This design was run with modified .lib files in place of the original ASAP7 PDK's. Gate delays, capacitances and power were changed (see the excerpt below), so these are not the results of the original ASAP7. The PDK's .lef, .gds and wire RC files are unchanged.

[config.mk]
export PLATFORM = asap7
export DESIGN_NAME = ram_sdp_clr
export DESIGN_NICKNAME = d
export VERILOG_FILES = /design/src/rtl/ram_sdp_clr.sv
export SDC_FILE = /design/constraint.sdc
export NUM_CORES = 1
export LEC_CHECK = 0
export BUFFER_PORTS_ARGS = -buffer_cell BUFx2_ASAP7_75t_R
export CORE_UTILIZATION = 65
export CORNER = TC
export CTS_BUF_LIST = BUFx2_ASAP7_75t_R
export DETAILED_ROUTE_END_ITERATION = 8
export PLACE_DENSITY = 0.93
export SLEW_MARGIN = 15
export SYNTH_ARGS = -nofsm -noshare
export SYNTH_HDL_FRONTEND = slang
export SYNTH_SLANG_ARGS = --single-unit
export TC_NLDM_LIB_FILES = /design/modified/asap7sc7p5t_AO_RVT_TT_nldm_211120.lib /design/modified/asap7sc7p5t_INVBUF_RVT_TT_nldm_220122.lib /design/modified/asap7sc7p5t_OA_RVT_TT_nldm_211120.lib /design/modified/asap7sc7p5t_SIMPLE_RVT_TT_nldm_211120.lib /design/modified/asap7sc7p5t_SEQ_RVT_TT_nldm_220123.lib
[constraint.sdc]
# times in ps, capacitances in fF
create_clock -name clk -period 569 [get_ports clk]
set_input_delay 113.8 -clock clk [delete_from_list [all_inputs] [get_ports clk]]
set_output_delay 113.8 -clock clk [all_outputs]
set_load 10 [all_outputs]
[src/rtl/ram_sdp_clr.sv]
// Simple dual-port RAM with byte enables, a registered read port and a self-clearing sweep
// that runs after reset or on clr_req. Define RAM_SDP_CLR_BYPASS_EN for write-first collisions.
module ram_sdp_clr #(
    parameter int unsigned DATA_WIDTH = 32,
    parameter int unsigned ADDR_WIDTH = 5
) (
    input  logic                    clk,
    input  logic                    rst,
    input  logic                    ena,
    input  logic                    wena,
    input  logic [ADDR_WIDTH-1:0]   waddr,
    input  logic [DATA_WIDTH/8-1:0] wbe,
    input  logic [DATA_WIDTH-1:0]   data_in,
    input  logic                    rena,
    input  logic [ADDR_WIDTH-1:0]   raddr,
    input  logic                    clr_req,
    output logic [DATA_WIDTH-1:0]   data_out,
    output logic                    rvalid,
    output logic                    busy
);

    localparam int unsigned DEPTH  = 2 ** ADDR_WIDTH;
    localparam int unsigned NBYTES = DATA_WIDTH / 8;

    typedef enum logic {StClear, StIdle} state_e;

    state_e                  state_q;
    logic [ADDR_WIDTH-1:0]   clr_cnt_q;
    logic [DATA_WIDTH-1:0]   data_out_q;
    logic                    rvalid_q;
    logic [DATA_WIDTH-1:0]   mem [DEPTH];

    logic                    req;
    logic                    do_clr;
    logic                    do_wr;
    logic                    do_rd;
    logic [DATA_WIDTH-1:0]   rd_word;

    always_comb begin
        req    = ena && (state_q == StIdle);
        do_clr = req && clr_req;
        do_wr  = req && !clr_req && wena;
        do_rd  = req && !clr_req && rena;
        rd_word = mem[raddr];
`ifdef RAM_SDP_CLR_BYPASS_EN
        // Same-address collision returns the word as it will look after this write.
        if (do_wr && (waddr == raddr)) begin
            for (int k = 0; k < NBYTES; k++) begin
                if (wbe[k]) rd_word[8*k +: 8] = data_in[8*k +: 8];
            end
        end
`endif
    end

    // Array has no reset; only the sweep zeroes it, and never while rst is held.
    always_ff @(posedge clk) begin
        if (!rst && (state_q == StClear)) begin
            mem[clr_cnt_q] <= '0;
        end else if (do_wr) begin
            for (int k = 0; k < NBYTES; k++) begin
                if (wbe[k]) mem[waddr][8*k +: 8] <= data_in[8*k +: 8];
            end
        end
    end

    always_ff @(posedge clk or posedge rst) begin
        if (rst) begin
            state_q    <= StClear;
            clr_cnt_q  <= '0;
            data_out_q <= '0;
            rvalid_q   <= 1'b0;
        end else begin
            unique case (state_q)
                StClear: begin
                    rvalid_q <= 1'b0;
                    if (clr_cnt_q == {ADDR_WIDTH{1'b1}}) begin
                        state_q <= StIdle;
                    end else begin
                        clr_cnt_q <= clr_cnt_q + 1'b1;
                    end
                end
                StIdle: begin
                    rvalid_q <= do_rd;
                    if (do_rd) data_out_q <= rd_word;
                    if (do_clr) begin
                        state_q   <= StClear;
                        clr_cnt_q <= '0;
                    end
                end
                default: state_q <= StClear;
            endcase
        end
    end

    assign data_out = data_out_q;
    assign rvalid   = rvalid_q;
    assign busy     = (state_q == StClear);

endmodule
[asap7_excerpts/config.mk]
# Excerpt of asap7/config.mk
# A value set with ?= is a default, which the design's own settings replace.
export DONT_USE_CELLS          = *x1p*_ASAP7* *xp*_ASAP7*
export DONT_USE_CELLS          += SDF* ICG*
export IO_PLACER_H             ?= M4
export IO_PLACER_V             ?= M5
export MIN_ROUTING_LAYER       ?= M2
export MIN_CLK_ROUTING_LAYER   ?= M4
export MAX_ROUTING_LAYER       ?= M7
[asap7_excerpts/tech.lef]
# Excerpt of asap7/lef/asap7_tech_1x_201209.lef
LAYER M2
  TYPE ROUTING ;
  DIRECTION HORIZONTAL ;
  WIDTH 0.018 ;
  PITCH 0.045 0.036 ;
END M2
LAYER M3
  TYPE ROUTING ;
  DIRECTION VERTICAL ;
  PITCH 0.036 ;
  WIDTH 0.018 ;
END M3
LAYER M4
  TYPE ROUTING ;
  DIRECTION HORIZONTAL ;
  PITCH 0.048 ;
  WIDTH 0.024 ;
END M4
LAYER M5
  TYPE ROUTING ;
  DIRECTION VERTICAL ;
  PITCH 0.048 ;
  WIDTH 0.024 ;
END M5
LAYER M6
  TYPE ROUTING ;
  DIRECTION HORIZONTAL ;
  PITCH 0.064 ;
  WIDTH 0.032 ;
END M6
LAYER M7
  TYPE ROUTING ;
  DIRECTION VERTICAL ;
  PITCH 0.064 ;
  WIDTH 0.032 ;
  TYPE ROUTING ;
  DIRECTION VERTICAL ;
END M7
# Excerpt of asap7/lef/asap7sc7p5t_28_R_1x_220121a.lef
SITE asap7sc7p5t
  CLASS CORE ;
  SIZE 0.054 BY 0.270 ;
END asap7sc7p5t
[asap7_excerpts/setRC.tcl]
# Excerpt of asap7/setRC.tcl
# Resistance in kohm and capacitance in fF, per um of wire. Final timing uses extracted values instead.
set_layer_rc -layer M2 -resistance 4.62311E-02 -capacitance 1.84542E-01
set_layer_rc -layer M3 -resistance 3.63251E-02 -capacitance 1.53955E-01
set_layer_rc -layer M4 -resistance 2.03083E-02 -capacitance 1.89434E-01
set_layer_rc -layer M5 -resistance 1.93005E-02 -capacitance 1.71593E-01
set_layer_rc -layer M6 -resistance 1.18619E-02 -capacitance 1.76146E-01
set_layer_rc -layer M7 -resistance 1.25311E-02 -capacitance 1.47030E-01
set_wire_rc -signal -resistance 3.23151E-02 -capacitance 1.73323E-01
set_wire_rc -clock -resistance 5.13971E-02 -capacitance 1.44549E-01
[asap7_excerpts/modified/cells.lib]
/* modified .lib: these are not the original PDK's values */
/* An excerpt, not the whole library; the values are the modified ones that the flow read. Cells:
   for some kinds of gate, the type with the most instances after synthesis of run 1. It also covers
   part of the worst setup path after layout of run 1. Some of that path's arcs have their delay
   table, with only the index points near the path's slews and loads. The other tables are samples,
   cut to their first index points. All files have the units and conditions of the first. Other
   cells, attributes and tables are omitted. */
/* /design/modified/asap7sc7p5t_AO_RVT_TT_nldm_211120.lib (modified) */
library (asap7sc7p5t_AO_RVT_TT_nldm_211120) {
  delay_model : table_lookup;
  capacitive_load_unit (1,ff);
  leakage_power_unit : "1pW";
  time_unit : "1ps";
  voltage_unit : "1V";
  nom_voltage : 0.7;
  lu_table_template (delay_template_7x7_x1) {
    variable_1 : input_net_transition;
    variable_2 : total_output_net_capacitance;
  }
  power_lut_template (power_template_7x7_x1) {
    variable_1 : input_transition_time;
    variable_2 : total_output_net_capacitance;
  }
  cell (AO21x1_ASAP7_75t_R) {
    area : 0.08748;
    pin (Y) {
      direction : output;
      function : "(A1 * A2) + (B)";
      timing () {
        related_pin : "A2";
        timing_sense : positive_unate;
        timing_type : combinational;
        cell_rise (delay_template_7x7_x1) {
          index_1 ("80, 160");
          index_2 ("0.72, 1.44");
          values ( \
            "34.7901, 38.6524", \
            "43.0097, 47.0031" \
          );
        }
      }
    }
    pin (A1) {
      direction : input;
      capacitance : 0.511543;
      rise_capacitance : 0.511543;
      fall_capacitance : 0.503681;
    }
    pin (A2) {
      direction : input;
      capacitance : 0.524418;
      rise_capacitance : 0.524418;
      fall_capacitance : 0.524041;
    }
    pin (B) {
      direction : input;
      capacitance : 0.525078;
      rise_capacitance : 0.519349;
      fall_capacitance : 0.525078;
    }
  }
  cell (AOI21x1_ASAP7_75t_R) {
    area : 0.11664;
    leakage_power () {
      value : 274.231;
    }
    pin (Y) {
      direction : output;
      function : "(!A1 * !B) + (!A2 * !B)";
      internal_power () {
        related_pin : "B";
        when : "(!A1 * !A2)";
        rise_power (power_template_7x7_x1) {
          index_1 ("5, 10");
          index_2 ("0.36, 0.72, 1.44");
          values ( \
            "0.190243, 0.193203, 0.196815", \
            "0.185934, 0.189616, 0.192946" \
          );
        }
      }
    }
    pin (A1) {
      direction : input;
      capacitance : 1.02352;
      rise_capacitance : 1.01092;
      fall_capacitance : 1.02352;
    }
    pin (A2) {
      direction : input;
      capacitance : 0.886226;
      rise_capacitance : 0.886226;
      fall_capacitance : 0.885468;
    }
    pin (B) {
      direction : input;
      capacitance : 1.04362;
      rise_capacitance : 1.04362;
      fall_capacitance : 1.04181;
    }
  }
}
/* /design/modified/asap7sc7p5t_INVBUF_RVT_TT_nldm_220122.lib (modified) */
library (asap7sc7p5t_INVBUF_RVT_TT_nldm_211120) {
  lu_table_template (delay_template_7x7_x1) {
    variable_1 : input_net_transition;
    variable_2 : total_output_net_capacitance;
  }
  cell (BUFx2_ASAP7_75t_R) {
    area : 0.0729;
    leakage_power () {
      value : 353.343;
    }
    pin (Y) {
      direction : output;
      function : "A";
    }
    pin (A) {
      direction : input;
      capacitance : 0.560993;
      rise_capacitance : 0.560993;
      fall_capacitance : 0.560941;
    }
  }
  cell (BUFx6f_ASAP7_75t_R) {
    area : 0.1458;
    pin (Y) {
      direction : output;
      function : "A";
      timing () {
        related_pin : "A";
        timing_sense : positive_unate;
        timing_type : combinational;
        cell_fall (delay_template_7x7_x1) {
          index_1 ("20, 40, 80");
          index_2 ("46.08, 92.16, 184.32");
          values ( \
            "41.1469, 63.3846, 107.838", \
            "46.6842, 69.0337, 113.494", \
            "54.5458, 76.8144, 121.218" \
          );
        }
      }
    }
    pin (A) {
      direction : input;
      capacitance : 1.26301;
      rise_capacitance : 1.26177;
      fall_capacitance : 1.26301;
    }
  }
  cell (INVx1_ASAP7_75t_R) {
    area : 0.04374;
    leakage_power () {
      value : 96.6901;
    }
    pin (Y) {
      direction : output;
      function : "!A";
    }
    pin (A) {
      direction : input;
      capacitance : 0.762511;
      rise_capacitance : 0.762511;
      fall_capacitance : 0.762166;
    }
  }
  cell (INVx2_ASAP7_75t_R) {
    area : 0.05832;
    pin (Y) {
      direction : output;
      function : "!A";
      timing () {
        related_pin : "A";
        timing_sense : negative_unate;
        timing_type : combinational;
        cell_rise (delay_template_7x7_x1) {
          index_1 ("40, 80");
          index_2 ("2.88, 5.76");
          values ( \
            "19.8827, 27.5331", \
            "26.9702, 37.7193" \
          );
        }
      }
    }
    pin (A) {
      direction : input;
      capacitance : 1.46716;
      rise_capacitance : 1.46716;
      fall_capacitance : 1.46568;
    }
  }
}
/* /design/modified/asap7sc7p5t_OA_RVT_TT_nldm_211120.lib (modified) */
library (asap7sc7p5t_OA_RVT_TT_nldm_211120) {
  lu_table_template (delay_template_7x7_x1) {
    variable_1 : input_net_transition;
    variable_2 : total_output_net_capacitance;
  }
  cell (OA21x2_ASAP7_75t_R) {
    area : 0.10206;
    pin (Y) {
      direction : output;
      function : "(A1 * B) + (A2 * B)";
      timing () {
        related_pin : "A2";
        timing_sense : positive_unate;
        timing_type : combinational;
        cell_fall (delay_template_7x7_x1) {
          index_1 ("40, 80, 160");
          index_2 ("2.88, 5.76");
          values ( \
            "53.2489, 61.3773", \
            "65.7436, 74.1578", \
            "83.2071, 92.0753" \
          );
        }
      }
    }
    pin (A1) {
      direction : input;
      capacitance : 0.538043;
      rise_capacitance : 0.530731;
      fall_capacitance : 0.538043;
    }
    pin (A2) {
      direction : input;
      capacitance : 0.567344;
      rise_capacitance : 0.566406;
      fall_capacitance : 0.567344;
    }
    pin (B) {
      direction : input;
      capacitance : 0.555474;
      rise_capacitance : 0.555474;
      fall_capacitance : 0.548158;
    }
  }
  cell (OAI21x1_ASAP7_75t_R) {
    area : 0.11664;
    leakage_power () {
      value : 362.82;
    }
    pin (Y) {
      direction : output;
      function : "(!A1 * !A2) + (!B)";
    }
    pin (A1) {
      direction : input;
      capacitance : 1.07903;
      rise_capacitance : 1.07903;
      fall_capacitance : 1.06414;
    }
    pin (A2) {
      direction : input;
      capacitance : 0.923922;
      rise_capacitance : 0.923922;
      fall_capacitance : 0.923849;
    }
    pin (B) {
      direction : input;
      capacitance : 1.21317;
      rise_capacitance : 1.21109;
      fall_capacitance : 1.21317;
    }
  }
}
/* /design/modified/asap7sc7p5t_SIMPLE_RVT_TT_nldm_211120.lib (modified) */
library (asap7sc7p5t_SIMPLE_RVT_TT_nldm_211120) {
  lu_table_template (delay_template_7x7_x1) {
    variable_1 : input_net_transition;
    variable_2 : total_output_net_capacitance;
  }
  power_lut_template (power_template_7x7_x1) {
    variable_1 : input_transition_time;
    variable_2 : total_output_net_capacitance;
  }
  cell (AND3x1_ASAP7_75t_R) {
    area : 0.08748;
    leakage_power () {
      value : 178.345;
    }
    pin (Y) {
      direction : output;
      function : "(A * B * C)";
    }
    pin (A) {
      direction : input;
      capacitance : 0.695911;
      rise_capacitance : 0.69514;
      fall_capacitance : 0.695911;
    }
    pin (B) {
      direction : input;
      capacitance : 0.652558;
      rise_capacitance : 0.652558;
      fall_capacitance : 0.638499;
    }
    pin (C) {
      direction : input;
      capacitance : 0.651702;
      rise_capacitance : 0.651702;
      fall_capacitance : 0.636347;
    }
  }
  cell (AND5x1_ASAP7_75t_R) {
    area : 0.11664;
    pin (Y) {
      direction : output;
      function : "(A * B * C * D * E)";
      timing () {
        related_pin : "A";
        timing_sense : positive_unate;
        timing_type : combinational;
        cell_rise (delay_template_7x7_x1) {
          index_1 ("10, 20, 40, 80");
          index_2 ("5.76, 11.52");
          values ( \
            "47.7478, 67.7383", \
            "49.7094, 69.7281", \
            "54.2474, 74.2797", \
            "61.1915, 81.3281" \
          );
        }
      }
    }
    pin (A) {
      direction : input;
      capacitance : 0.608236;
      rise_capacitance : 0.605981;
      fall_capacitance : 0.608236;
    }
    pin (B) {
      direction : input;
      capacitance : 0.551841;
      rise_capacitance : 0.551841;
      fall_capacitance : 0.539236;
    }
    pin (C) {
      direction : input;
      capacitance : 0.550746;
      rise_capacitance : 0.550746;
      fall_capacitance : 0.536765;
    }
    pin (D) {
      direction : input;
      capacitance : 0.552444;
      rise_capacitance : 0.552444;
      fall_capacitance : 0.537215;
    }
    pin (E) {
      direction : input;
      capacitance : 0.595928;
      rise_capacitance : 0.595928;
      fall_capacitance : 0.579516;
    }
  }
  cell (NAND2x1_ASAP7_75t_R) {
    area : 0.08748;
    leakage_power () {
      value : 234.475;
    }
    pin (Y) {
      direction : output;
      function : "(!A) + (!B)";
      timing () {
        related_pin : "A";
        timing_sense : negative_unate;
        timing_type : combinational;
        cell_rise (delay_template_7x7_x1) {
          index_1 ("40, 80, 160, 320");
          index_2 ("2.88, 5.76, 11.52");
          values ( \
            "34.0739, 46.3449, 70.2744", \
            "46.5892, 61.8477, 86.5245", \
            "64.203, 85.3176, 117.472", \
            "89.66, 118.232, 162.437" \
          );
        }
      }
      internal_power () {
        related_pin : "B";
        rise_power (power_template_7x7_x1) {
          index_1 ("5, 10, 20");
          index_2 ("0.72, 1.44, 2.88");
          values ( \
            "0.16675, 0.173383, 0.178755", \
            "0.16019, 0.165387, 0.171398", \
            "0.1537, 0.157654, 0.163644" \
          );
        }
      }
    }
    pin (A) {
      direction : input;
      capacitance : 1.0991;
      rise_capacitance : 1.0991;
      fall_capacitance : 1.05891;
    }
    pin (B) {
      direction : input;
      capacitance : 1.09927;
      rise_capacitance : 1.09762;
      fall_capacitance : 1.09927;
    }
  }
  cell (NOR2x1_ASAP7_75t_R) {
    area : 0.08748;
    leakage_power () {
      value : 140.327;
    }
    pin (Y) {
      direction : output;
      function : "(!A * !B)";
      timing () {
        related_pin : "B";
        timing_sense : negative_unate;
        timing_type : combinational;
        cell_fall (delay_template_7x7_x1) {
          index_1 ("20, 40, 80");
          index_2 ("1.44, 2.88");
          values ( \
            "22.9929, 30.7939", \
            "30.3403, 40.6167", \
            "40.2388, 54.4118" \
          );
        }
      }
    }
    pin (A) {
      direction : input;
      capacitance : 1.23167;
      rise_capacitance : 1.1854;
      fall_capacitance : 1.23167;
    }
    pin (B) {
      direction : input;
      capacitance : 1.25113;
      rise_capacitance : 1.25113;
      fall_capacitance : 1.24809;
    }
  }
  cell (OR3x1_ASAP7_75t_R) {
    area : 0.08748;
    leakage_power () {
      value : 150.155;
    }
    pin (Y) {
      direction : output;
      function : "(A) + (B) + (C)";
      timing () {
        related_pin : "A";
        timing_sense : positive_unate;
        timing_type : combinational;
        cell_rise (delay_template_7x7_x1) {
          index_1 ("5, 10");
          index_2 ("0.72, 1.44, 2.88");
          values ( \
            "19.5579, 24.0565, 32.6056", \
            "22.0212, 26.5113, 35.0739" \
          );
        }
      }
    }
    pin (A) {
      direction : input;
      capacitance : 0.520528;
      rise_capacitance : 0.520528;
      fall_capacitance : 0.518683;
    }
    pin (B) {
      direction : input;
      capacitance : 0.486695;
      rise_capacitance : 0.476734;
      fall_capacitance : 0.486695;
    }
    pin (C) {
      direction : input;
      capacitance : 0.486946;
      rise_capacitance : 0.476056;
      fall_capacitance : 0.486946;
    }
  }
  cell (TIEHIx1_ASAP7_75t_R) {
    area : 0.04374;
    leakage_power () {
      value : 2.15701;
    }
    pin (H) {
      direction : output;
      function : "1";
    }
  }
}
/* /design/modified/asap7sc7p5t_SEQ_RVT_TT_nldm_220123.lib (modified) */
library (asap7sc7p5t_SEQ_RVT_TT_nldm_220123) {
  lu_table_template (delay_template_7x7) {
    variable_1 : input_net_transition;
    variable_2 : total_output_net_capacitance;
  }
  power_lut_template (passive_power_template_7x1) {
    variable_1 : input_transition_time;
  }
  cell (DFFASRHQNx1_ASAP7_75t_R) {
    area : 0.37908;
    pin (QN) {
      direction : output;
      function : "IQN";
      timing () {
        related_pin : "CLK";
        timing_sense : non_unate;
        timing_type : rising_edge;
        cell_fall (delay_template_7x7) {
          index_1 ("10, 20, 40");
          index_2 ("1.44, 2.88");
          values ( \
            "90.984, 104.797", \
            "96.0897, 109.905", \
            "104.7, 118.52" \
          );
        }
      }
    }
    pin (CLK) {
      direction : input;
      capacitance : 0.587882;
      rise_capacitance : 0.587882;
      fall_capacitance : 0.585592;
    }
    pin (D) {
      direction : input;
      capacitance : 0.713332;
      rise_capacitance : 0.713332;
      fall_capacitance : 0.709619;
    }
    pin (RESETN) {
      direction : input;
      capacitance : 0.939533;
      rise_capacitance : 0.939533;
      fall_capacitance : 0.936401;
    }
    pin (SETN) {
      direction : input;
      capacitance : 1.3709;
      rise_capacitance : 1.36809;
      fall_capacitance : 1.3709;
    }
    ff (IQN,IQNN) {
      clear : "!SETN";
      clocked_on : "CLK";
      next_state : "!D";
      preset : "!RESETN";
    }
  }
  cell (DFFHQNx1_ASAP7_75t_R) {
    area : 0.2916;
    leakage_power () {
      value : 360.687;
    }
    pin (QN) {
      direction : output;
      function : "IQN";
    }
    pin (CLK) {
      direction : input;
      capacitance : 0.602915;
      rise_capacitance : 0.602573;
      fall_capacitance : 0.602915;
      internal_power () {
        when : "(!D * !QN)";
        fall_power (passive_power_template_7x1) {
          index_1 ("5, 10, 20");
          values ( \
            "0.367256, 0.365059, 0.361284" \
          );
        }
      }
    }
    pin (D) {
      direction : input;
      capacitance : 0.709704;
      rise_capacitance : 0.709704;
      fall_capacitance : 0.705747;
    }
    ff (IQN,IQNN) {
      clocked_on : "CLK";
      next_state : "!D";
    }
  }
}
The following results are with the modified .lib, not the original.
* Yosys cells after proc, flatten, opt, wreduce, memory -nomap -nowiden *
Memories as Yosys holds them, arrays and structs flattened. A register that Yosys moved wholly into a read port is not among the register bits.
Index checks and enable logic that the tools add are counted.

operators by class
  add/subtract/negate cells = 1
  equal/unequal tests = 3
  muxes and demuxes = 28
  bitwise operators = 1
  reduce and logical (&&, ||, !) cells = 11

operators with widths
  cell                 count
  $mux 32              1
  $reduce_or 32->1     1
  $mux 1               20
  $mux 5               3
  $pmux 5 s2           1
  $logic_and 1x1->1    6
  $add 5x1->5 const B  1
  $eq 5x5->1 const B   1
  $mux 4               1
  $pmux 1 s2           2
  $reduce_and 2->1     2
  $logic_not 1->1      2
  $ne 2x1->1 const B   1
  $ne 2x2->1 const B   1
  $not 1->1            1

word-level totals
  register bits after elaboration = 7
  memory bits (writable) = 1024
  input bits = 52
  output and inout port bits = 34
  logic and storage cells = 48
  memories kept = 1

memory list
  memory  words  width  read ports  clocked after memory_dff  wr ports  line  RTL
  mem     32     32     1           1                         1         31    logic [DATA_WIDTH-1:0] mem [DEPTH];

* Longest topological paths before layout *
Gate-level depths: netlist of run 1.

  word-level depth = 8
  depth in mapped cells = 13
  depth with buffers taken out = 6

* Worst setup path before layout of run 1 *
No wires, ideal clock.

  path kind = input -> register
  start point = input port rst
  end point = memory mem[31][10]
  arrival = 497.3 ps
  setup slack = 45.1 ps
  stages on the path = 9
  path buffers = 3
  cell sequence = INVx1 -> AND2x2 -> AOI21x1 -> AO21x1 -> BUFx3 -> BUFx4f -> BUFx3 -> OR3x1 -> OAI21x1

on the way
  word-level cells in the longest chain between the ends = 6
  elaborated cells on any way between the ends = 16
  those cells by class = mux (13); reduce/logical (3)

RTL lines
  item                                       line  RTL
  from (decl)                                8     input logic rst,
  $logic_not 1->1 (no line) (*)              n/a
  $logic_and 1x1->1 (*)                      57    if (!rst && (state_q == StClear)) begin
  $mux 1                                     57
  $mux 1 (not written as such)               61    if (wbe[k]) mem[waddr][8*k +: 8] <= data_in[8*k +: 8];
  $reduce_or 32->1 (no line)                 n/a
  $mux 32 (no line) (tied with other cells)  n/a
  to (decl)                                  31

Every way passes the cells marked *; elsewhere a longest branch is shown, timed or not.

* Worst setup path after layout of run 1 *
  start point = register state_q
  end point = memory mem[18][12]

on the way
  word-level cells in the longest chain between the ends = 8
  elaborated cells on any way between the ends = 23
  those cells by class = mux (17); bitwise (1); reduce/logical (5)

RTL lines
  item                                       line  RTL
  from (decl)                                27    state_e state_q;
  from (signal assigned)                     68    state_q <= StClear;
  from (signal assigned)                     77    state_q <= StIdle;
  from (signal assigned)                     86    state_q <= StClear;
  $logic_and 1x1->1                          40    req = ena && (state_q == StIdle);
  $logic_and 1x1->1 (2 in series)            42    do_wr = req && !clr_req && wena;
  $mux 1                                     59    end else if (do_wr) begin
  $mux 1                                     57
  $mux 1 (not written as such)               61
  $reduce_or 32->1 (no line)                 n/a
  $mux 32 (no line) (tied with other cells)  n/a

Several ways; a longest one is shown, not always the timed one.

* Cells and area after synthesis of run 1, for the excerpt's cell types *
cells by type
  library cell      count  area (sq um)
  DFFHQNx1          1024   298.598
  NAND2x1           889    77.770
  AND3x1            523    45.752
  AOI21x1           518    60.420
  BUFx2             491    35.794
  AO21x1            318    27.819
  INVx1             308    13.472
  OR3x1             279    24.407
  OAI21x1           261    30.443
  NOR2x1            59     5.161
  DFFASRHQNx1       39     14.784
  OA21x2            13     1.327
  BUFx6f            6      0.875
  AND5x1            2      0.233
  INVx2             1      0.058
  TIEHIx1           1      0.044
  other types (14)  946    105.603
  all cells         5678   742.559

* Slew, load and delay along the final worst setup path of run 1 *
Loads are pin plus wire capacitance. Wire resistance can move a delay away from a plain table lookup.

start of the path
  path kind = register -> register
  clock arrival at the launching flip-flop = 137.1 ps

arc by arc
  library cell  arc        transitions   input wire delay (ps)  slew at the input (ps)  fanout  output load (fF)  arc delay (ps)  output arrival (ps)
  DFFASRHQNx1   CLK -> QN  rise -> fall  0.0                    24.4                    2       2.31              106.2           243.4
  INVx2         A -> Y     fall -> rise  0.2                    52.6                    6       5.27              29.1            272.6
  AND5x1        A -> Y     rise -> rise  0.3                    35.7                    5       5.89              53.4            326.4
  BUFx6f        A -> Y     rise -> rise  0.9                    53.1                    27      22.42             32.9            360.2
  NOR2x1        B -> Y     rise -> fall  6.4                    41.4                    4       2.78              40.2            406.8
  OA21x2        A2 -> Y    fall -> fall  0.1                    53.9                    2       5.52              64.4            471.4
  BUFx6f        A -> Y     fall -> fall  1.6                    38.2                    53      47.89             33.0            506.0
  NAND2x1       A -> Y     fall -> rise  26.7                   98.2                    8       6.20              68.9            601.5
  AO21x1        A2 -> Y    rise -> rise  0.5                    83.1                    1       1.04              36.8            638.8

at the end point
  arrival = 638.9 ps
  data required time = 677.8 ps
  setup slack = 38.9 ps

The following results are with the modified .lib, not the original.
==> flow_summary_export.csv, run 1 <==
group,metric,value,unit
clock_tree,postCtsHoldBufs,4,
routing,wl_per_cell,2.92,um
clock_tree,htree_levels,4,
layout,layout_common_cells,"DFFHQNx1 (1,024), NAND2x1 (889), AND3x1 (523)",
routing,firstDrtPassIters,4,
power_and_ir_drop,vdd_drop_max,4.00,mV
worst_setup_path,worstPathCellList,"INVx2, AND5x1, BUFx6f, NOR2x1, OA21x2, BUFx6f, NAND2x1, AO21x1",
timing,finalSetupViolCount,0,
yosys,async_flop_share,3.67,%
power_and_ir_drop,p_leak,1.33,uW
yosys,syn-instance-count,5678,
clock_tree,root_buffer,"BUFx2",
timing,hold_viol_final,0,
worst_setup_path,required,678,ps
yosys,yosysWarnings,1,
run,maxCapViolCount,0,
layout,final_common_cell,"DFFHQNx1",
clock_tree,cts_tree,"done",
min_path,hold_class,"in -> reg",
yosys,synth_area,743,um2
timing,fmax,1890,MHz
worst_setup_path,endpoint_kind,"flip-flop",
floorplanning,core,1130,um2
placed_design,io_buffer_count,85,
timing,finClkSkew,16.6,ps
yosys,synth-seq-cells,1063,
clock_tree,clock_latency,139,ps
layout,fin_nets,5706,
yosys,ys_seq_area_share,42.2,%
layout,multi_input_area,371,um2
power_and_ir_drop,power_density,8800,nW/um2
grt,grt_max_degree,92,
layout,fill_cells,5177,
worst_setup_path,crit_path_top_delay_cell,"DFFASRHQNx1",
routing,drt-initial-drc-count,1930,
worst_setup_path,crit_path_start_kind,"flip-flop",
outcome,outcome,"finished, final reports clean",
clock_tree,clk_pin_slew_worst_paths,29,ps
placed_design,gp_congestion,0.624,
worst_setup_path,crit_type,"reg -> reg",
routing,drc,0,
clock_tree,cts_setup_buffers,0,
timing,period_minus_slack,530,ps
worst_setup_path,critPathArrivalTime,639,ps
worst_setup_path,r2r_slack,39,ps
routing,ant_nets,0,
placed_design,dp_hpwl,11.8,mm
worst_setup_path,cp_common_cell,"BUFx6f",
timing,slew_violations,0,
layout,antenna_cells,0,
floorplanning,die_h,35.8,um
clock_tree,clock-sinks,1063,
timing,finalHoldWorstSlack,14.2,ps
clock_tree,cts_resized,0,
yosys,avgSynthCellArea,0.131,um2
layout,layout-drive-gt1-share,19.5,%
floorplanning,start_util,65.7,%
timing,grt_setup_unrepaired,"false",
grt,grt.total_usage,16.4,%
timing,fin_crit_sh,93.2,%
clock_tree,cts_buffers,193,
floorplanning,dieArea,1280,um2
layout,final_core_util,67.8,%
power_and_ir_drop,power,6750,uW
grt,grt_overflow_total,0,
routing,avgViaCountPerCell,9.10,
routing,wl,17.9,mm
clock_tree,clockBufferDepth,3,
worst_setup_path,cp_max_fo,53,
floorplanning,rows,124,
timing,fin_tns_setup,0,ps
floorplanning,die_w,35.8,um
floorplanning,ioPinCount,86,
timing,maxSlewHeadroom,17.7,%
yosys,ys_types,30,
layout,area_growth,3.21,%
layout,layout.area.seq,313,um2
worst_setup_path,slowest_delay,106,ps
grt,grt_pass1_wl,26.8,mm
timing,tightest_slew,263,ps
routing,vias,55600,
grt,grt_pass1_vias,48700,
yosys,synthFlopType,"DFFHQNx1",
==> worst paths after layout <==
check | to | start | cells past startpoint
worst max-delay path | mem[18][12]$_DFFE_PP_ | state_q$_DFF_PP0_ | 8
worst min-delay path | mem[16][25]$_DFFE_PP_ | data_in[25] | 3
worst max register to register | mem[18][12]$_DFFE_PP_ | state_q$_DFF_PP0_ | 8
worst min register to register | mem[8][31]$_DFFE_PP_ | mem[8][31]$_DFFE_PP_ | 1
max in group asynchronous | data_out[3]$_DFFE_PP0P_ | rst | 6
min in group asynchronous | data_out[15]$_DFFE_PP0P_ | rst | 5
==> registers in the layout, indices dropped and copies added, names as in the netlist <==
signal and flops:
mem 1024, data_out 32, clr_cnt_q 5, rvalid 1, state_q 1
==> synthesized netlist by cell type (59+ instances only) <==
cell type	count	share of area, %
AOI21x1	518	8.1
OR3x1	279	3.3
DFFHQNx1	1024	40
NAND2x1	889	10
OA211x2	259	4.1
NOR2x1	59	0.70
BUFx2	491	4.8
AO33x2	124	2.4
AO21x1	318	3.7
AND3x1	523	6.2
AND4x1	297	4.1
OAI21x1	261	4.1
BUFx3	76	0.90
OR4x1	131	1.8
INVx1	308	1.8
==> kinds of logic after synthesis <==
logic type,count (synthesis),synth area share [%]
and+or+nand+nor,2226,27.3
AOI/OAI and AO/OA,1496,22.7
DFF,1063,42.2
buffers and inverters,892,7.81
other,1,0.00589
==> report_power, final <==
| group | switching [uW] | internal [uW] |
|---|---|---|
| Combinational | 1460 | 767 |
| Sequential | 761 | 2390 |
| Clock | 961 | 401 |
| Total | 3190 | 3560 |
==> per-stage QoR <==
step | worst slack [ps] | instance area (um2) | cells
2_1_floorplan | 45.1 | 744 | 5716
3_3_place_gp | 35.6 | 741 | 5759
3_5_place_dp | 30.8 | 741 | 5759
4_1_cts | 60.9 | 766 | 6110
5_1_grt | 23.9 | 766 | 6117
6_report | 38.9 | 766 | 6117
==> critical path, delay by kind of cell (launching register included) <==
family                 cells  cell delay, ps
flip-flops                 1             106
AND/OR/NAND/NOR            3             163
AO/OA/AOI/OAI              2             101
buffers and inverters      3              95
==> cell type report <==
class	count	share of cell area, %
tie	39	0.223
multi-input combinational	3722	48.4
sequential	1063	40.9
clock inverter	32	0.247
inverter	309	1.77
timing repair buffer	326	4.24
tap	311	1.18
clock buffer	315	3.00
==> layer usage <==
layer  track usage (%)  vias to the layer above  part of all wire, %  wire (um)
M7                   0                        -                    0          0
M6                   0                        0                 0.14         25
M5                3.26                       16                  2.7        484
M4                6.11                      508                   20       3530
M3                32.9                     5781                   48       8660
M2                38.0                    29300                   29       5180
M1                   -                    20000                    -          -
Note: power is estimated with default switching activity, not from simulation.
==> run 2: changes to the inputs <==
--- a/config.mk
+++ b/config.mk
@@ -6,6 +6,7 @@
 export NUM_CORES = 1
 export LEC_CHECK = 0
 export BUFFER_PORTS_ARGS = -buffer_cell BUFx2_ASAP7_75t_R
+export CORE_ASPECT_RATIO = 0.7
 export CORE_UTILIZATION = 65
 export CORNER = TC
 export CTS_BUF_LIST = BUFx2_ASAP7_75t_R
The following results are with the modified .lib, not the original.
==> run 2 against run 1 <==
Effect of this change: routed wire length grew 3.9%; setup slack lost 24 ps; sequential share of layout area is essentially flat; global-route usage grew 0.39 points; fmax shrank 4.3%; critical endpoint is now mem[18][18]$_DFFE_PP_; largest cell class unchanged; largest power group unchanged; highest routed layer unchanged.
==> flow_summary_export.csv, run 2 (synthesis results as in run 1) <==
group,metric,value,unit
clock_tree,clock-sinks,1063,
clock_tree,clockBufferDepth,3,
clock_tree,cts_buffers,188,
timing,finClkSkew,16.1,ps
clock_tree,cts_setup_buffers,0,
routing,ant_nets,0,
floorplanning,start_util,65.6,%
floorplanning,dieArea,1280,um2
power_and_ir_drop,power_density,8750,nW/um2
timing,period_minus_slack,554,ps
layout,fin_nets,5736,
routing,wl,18.6,mm
layout,area_growth,3.19,%
floorplanning,rows,104,
worst_setup_path,worst-path-buf-inv,3,
grt,grt_max_degree,121,
power_and_ir_drop,power,6710,uW
routing,wl_per_cell,3.06,um
clock_tree,htree_levels,4,
power_and_ir_drop,p_leak,1.35,uW
routing,avgViaCountPerCell,9.31,
floorplanning,die_w,42.4,um
placed_design,dp_hpwl,12.3,mm
power_and_ir_drop,p_clk_share,19.5,%
clock_tree,root_buffer,"BUFx2",
routing,vias,56500,
clock_tree,clock_latency,140,ps
floorplanning,die_h,30.3,um
grt,grt.total_usage,16.8,%
worst_setup_path,cp_max_fo,77,
layout,layout-drive-gt1-share,19.4,%
outcome,outcome,"finished, final reports clean",
floorplanning,ioPinCount,86,
clock_tree,cts_tree,"done",
power_and_ir_drop,p_int,3520,uW
clock_tree,clk_pin_slew_worst_paths,27,ps
timing,fin_tns_setup,0,ps
timing,hold_viol_final,0,
timing,slew_violations,0,
routing,drc,0,
worst_setup_path,crit_type,"reg -> reg",
clock_tree,cts_resized,0,
worst_setup_path,critPathArrivalTime,667,ps
layout,largest_register_ffs,1024,
power_and_ir_drop,p_sw_share,47.4,%
placed_design,gp_congestion,0.605,
floorplanning,core,1130,um2
run,maxCapViolCount,0,
timing,finalSetupViolCount,0,
worst_setup_path,crit_path_start_kind,"flip-flop",
layout,layout_common_cells,"DFFHQNx1 (1,024), NAND2x1 (889), AND3x1 (523)",
power_and_ir_drop,power.net_switching,3180,uW
grt,grt_pass1_vias,49300,
routing,drt-initial-drc-count,1877,
placed_design,io_buffer_count,85,
timing,maxSlewHeadroom,6.33,%
min_path,hold_class,"in -> reg",
power_and_ir_drop,combinationalPowerShare,33.5,%
timing,fmax,1810,MHz
worst_setup_path,crit_path_top_delay_cell,"DFFASRHQNx1",
worst_setup_path,endpoint_kind,"flip-flop",
grt,grt_overflow_total,0,
timing,fin_crit_sh,97.3,%
worst_setup_path,required,682,ps
power_and_ir_drop,vdd_drop_max,4.20,mV
layout,top_register,"mem",
worst_setup_path,crit_family,"simple AND/OR/NAND/NOR gates",
worst_setup_path,slowest_delay,107,ps
worst_setup_path,worstPathCellList,"INVx2, AND5x1, BUFx6f, NOR2x1, OA21x2, BUFx10, NAND2x1, AO21x1",
routing,firstDrtPassIters,6,
timing,tightest_slew,300,ps
timing,grt_setup_unrepaired,"false",
grt,grt_pass1_wl,27.6,mm
layout,final_common_cell,"DFFHQNx1",
layout,antenna_cells,0,
power_and_ir_drop,power_frac_seq,47.1,%
run 2: cell count changes in the layout (fill, tap and decap cells not counted), sizes merged:
cell and delta:
BUF +10, INV -13
run 2: per-layer routing:
layer	track usage, %	wire (um)	up-vias
M1	-	-	20000
M2	40.2	5470	29500
M3	31.7	8520	6274
M4	6.97	3960	665
M5	3.88	590	20
M6	0	23	0
M7	0	0	-
run 2: final timing paths:
path,end,cells after the start,from,slack [ps]
setup / recovery,mem[18][18]$_DFFE_PP_,8,state_q$_DFF_PP0_,15
hold / removal,mem[16][27]$_DFFE_PP_,3,data_in[27],18
setup reg to reg,mem[18][18]$_DFFE_PP_,8,state_q$_DFF_PP0_,15
hold reg to reg,mem[9][31]$_DFFE_PP_,1,mem[9][31]$_DFFE_PP_,77
max in group asynchronous,data_out[8]$_DFFE_PP0P_,5,rst,484
min in group asynchronous,clr_cnt_q[2]$_DFFE_PP0P_,5,rst,19
run 2: what timing repair did:
item	CTS	global route
endpoints found under the setup margin	0	0
hold endpoints to repair	37	86
hold buffers	5	23
run 2: area by class of cell:
cell class,instances,area [um2]
Clock inverter,19,1.08
Sequential cell,1063,313
Tie cell,39,1.71
Inverter,309,13.6
Clock buffer,290,21.1
Multi-Input combinational cell,3722,371
Fill cell,5070,366
Timing Repair Buffer,361,36.5
Tap cell,261,7.61
run 2: power by group through the flow:
| stage | clock [uW] | combinational [uW] | sequential [uW] |
|---|---|---|---|
| detailed placement | 0 | 2210 | 3210 |
| global placement | 0 | 2150 | 3200 |
| global route | 1370 | 2330 | 3200 |
| finish | 1310 | 2240 | 3160 |
| floorplan | 0 | 1900 | 3130 |
| CTS | 1280 | 2210 | 3150 |
run 2: through the flow:
step | instance area [um2] | setup slack, ps | utilization (%) | cells | hold WS (ps)
3_5_place_dp | 742 | 33.7 | 65.5 | 5726 | 78.1
5_1_grt | 766 | 15.8 | 67.7 | 6064 | 0.212
6_report | 766 | 15.1 | 67.7 | 6064 | 18.2
3_3_place_gp | 742 | 41.1 | 65.5 | 5726 | 77.1
2_1_floorplan | 744 | 45.1 | - | 5716 | 74.5
4_1_cts | 764 | 64.2 | 67.5 | 6040 | 0.0883
run 2: worst register-to-register path, stage delays in order, from the launching register on:
cell	delay, ps
DFFASRHQNx1	107
INVx2	30
AND5x1	39
BUFx6f	30
NOR2x1	49
OA21x2	60
BUFx10	33
NAND2x1	141
AO21x1	40
==> run 3: changes to the inputs <==
--- a/config.mk
+++ b/config.mk
@@ -11,7 +11,8 @@
 export CORNER = TC
 export CTS_BUF_LIST = BUFx2_ASAP7_75t_R
 export DETAILED_ROUTE_END_ITERATION = 8
-export PLACE_DENSITY = 0.93
+export HOLD_SLACK_MARGIN = 3.0
+export PLACE_DENSITY = 0.83
 export SLEW_MARGIN = 15
 export SYNTH_ARGS = -nofsm -noshare
 export SYNTH_HDL_FRONTEND = slang
The following results are with the modified .lib, not the original.
==> run 3 against run 2 <==
Effect of this change: clock skew shrank 1.5 ps; non-clock buffer count grew 1; largest power group unchanged; first-iteration DRC count shrank 2.6%; highest routed layer unchanged; critical endpoint is now mem[22][3]$_DFFE_PP_; via count shrank 1.4%; die area is the same; combinational power is essentially flat.
==> flow_summary_export.csv, run 3 (synthesis results as in run 1) <==
group,metric,value,unit
outcome,outcome,"finished, final reports clean",
timing,fin_crit_sh,91.6,%
clock_tree,clock_latency,136,ps
clock_tree,clk_pin_slew_worst_paths,29,ps
timing,fmax,1920,MHz
layout,final_core_util,67.8,%
clock_tree,cts_buffers,189,
worst_setup_path,endpoint_kind,"flip-flop",
power_and_ir_drop,vdd_drop_max,3.85,mV
worst_setup_path,critPathArrivalTime,642,ps
clock_tree,cts_setup_buffers,0,
clock_tree,cts_tree,"done",
worst_setup_path,crit_path_top_delay_cell,"DFFASRHQNx1",
timing,finClkSkew,14.6,ps
timing,hold_viol_final,0,
placed_design,preCtsSetupSlack,38.2,ps
floorplanning,core,1130,um2
floorplanning,die_w,42.4,um
layout,final_common_cell,"DFFHQNx1",
worst_setup_path,slowest_delay,91,ps
floorplanning,rows,104,
routing,wl_m4,3.34,mm
timing,period_minus_slack,521,ps
routing,vias,55700,
routing,avgViaCountPerCell,9.14,
placed_design,gp_congestion,0.601,
placed_design,dp_hpwl,12.0,mm
layout,area_growth,3.49,%
routing,wl_m3,8.48,mm
floorplanning,ioPinCount,86,
power_and_ir_drop,p_leak,1.35,uW
placed_design,io_buffer_count,85,
timing,fin_ws,47.9,ps
grt,grt_pass1_wl,27.4,mm
layout,layout_common_cells,"DFFHQNx1 (1,024), NAND2x1 (889), AND3x1 (523)",
layout,layout-drive-gt1-share,19.8,%
layout,antenna_cells,0,
grt,grt_max_degree,88,
grt,grt_pass1_vias,48200,
clock_tree,clockBufferDepth,3,
routing,drc,0,
routing,firstDrtPassIters,5,
worst_setup_path,worstPathCellList,"BUFx3, INVx2, AND5x1, BUFx6f, NOR2x1, OA21x2, BUFx10, NAND2x1, AOI21x1",
grt,grt_overflow_total,0,
timing,tightest_slew,270,ps
timing,fin_tns_setup,0,ps
routing,wl_per_cell,3.01,um
routing,wl,18.3,mm
layout,largest_register_ffs,1024,
worst_setup_path,crit_path_start_kind,"flip-flop",
floorplanning,dieArea,1280,um2
min_path,hold_class,"in -> reg",
timing,slew_violations,0,
timing,finalHoldWorstSlack,22.4,ps
clock_tree,root_buffer,"BUFx2",
routing,drt-initial-drc-count,1828,
worst_setup_path,crit_type,"reg -> reg",
worst_setup_path,required,690,ps
layout,fin_nets,5738,
run,maxCapViolCount,0,
floorplanning,die_h,30.3,um
routing,drt-m2-wl,5.95,mm
timing,maxSlewHeadroom,15.6,%
clock_tree,htree_levels,4,
routing,ant_nets,0,
clock_tree,clock-sinks,1063,
layout,top_register,"mem",
timing,finalSetupViolCount,0,
grt,grt.total_usage,16.7,%
timing,grt_setup_unrepaired,"false",
power_and_ir_drop,power_density,8750,nW/um2
floorplanning,start_util,65.6,%
worst_setup_path,cp_max_fo,53,
-- run 3: area by class of cell --
type / count / area (um2)
clock buffers: 318 / 23.2
fillers: 5628 / 364
clock inverters: 17 / 0.991
flip-flops and latches: 1063 / 313
well taps: 261 / 7.61
inverters: 309 / 13.6
tie cells: 39 / 1.71
multi-input cells: 3722 / 371
repair buffers: 362 / 36.7
-- run 3: stage by stage --
step                total power, uW  instance area [um2]  cells
floorplan                      5030                  744   5716
global placement               5360                  742   5726
detailed placement             5410                  742   5726
CTS                            6680                  767   6065
global route                   6940                  768   6091
finish                         6730                  768   6091
-- run 3: final timing paths --
path	start	slack [ps]	endpoint	depth (start not counted)
worst max-delay path	state_q$_DFF_PP0_	48	mem[22][3]$_DFFE_PP_	9
worst min-delay path	data_in[15]	22	mem[26][15]$_DFFE_PP_	3
worst max register to register	state_q$_DFF_PP0_	48	mem[22][3]$_DFFE_PP_	9
worst min register to register	mem[14][31]$_DFFE_PP_	78	mem[14][31]$_DFFE_PP_	1
max in group asynchronous	rst	491	data_out[9]$_DFFE_PP0P_	5
min in group asynchronous	rst	23	data_out[2]$_DFFE_PP0P_	5
-- run 3: critical path, delay by kind of cell, from the launching register on --
kind	cells	cell delay (ps)
AND/OR/NAND/NOR	3	175
buffers and inverters	4	114
flip-flops	1	91
AO/OA/AOI/OAI	2	86
-- run 3: power by group --
part	internal (uW)	total, uW	switching, uW
clock	400	1350	947
combinational	772	2240	1460
sequential	2390	3140	755
total	3560	6730	3170
-- run 3: per-layer routing --
layer | share of wire [%] | up-vias | global-route usage, %
M1 | - | 20100 | -
M5 | 3.0 | 8 | 3.82
M7 | 0 | - | 0
M6 | 0.038 | 0 | 0
M3 | 46 | 5385 | 31.8
M4 | 18 | 591 | 5.50
M2 | 32 | 29600 | 40.9
-- run 3: timing repair --
item | 4_1_cts | 5_1_grt
endpoints found under the hold margin | 40 | 143
gates resized for setup | 0 | 0
hold buffers | 4 | 26
setup endpoints to repair | 0 | 0
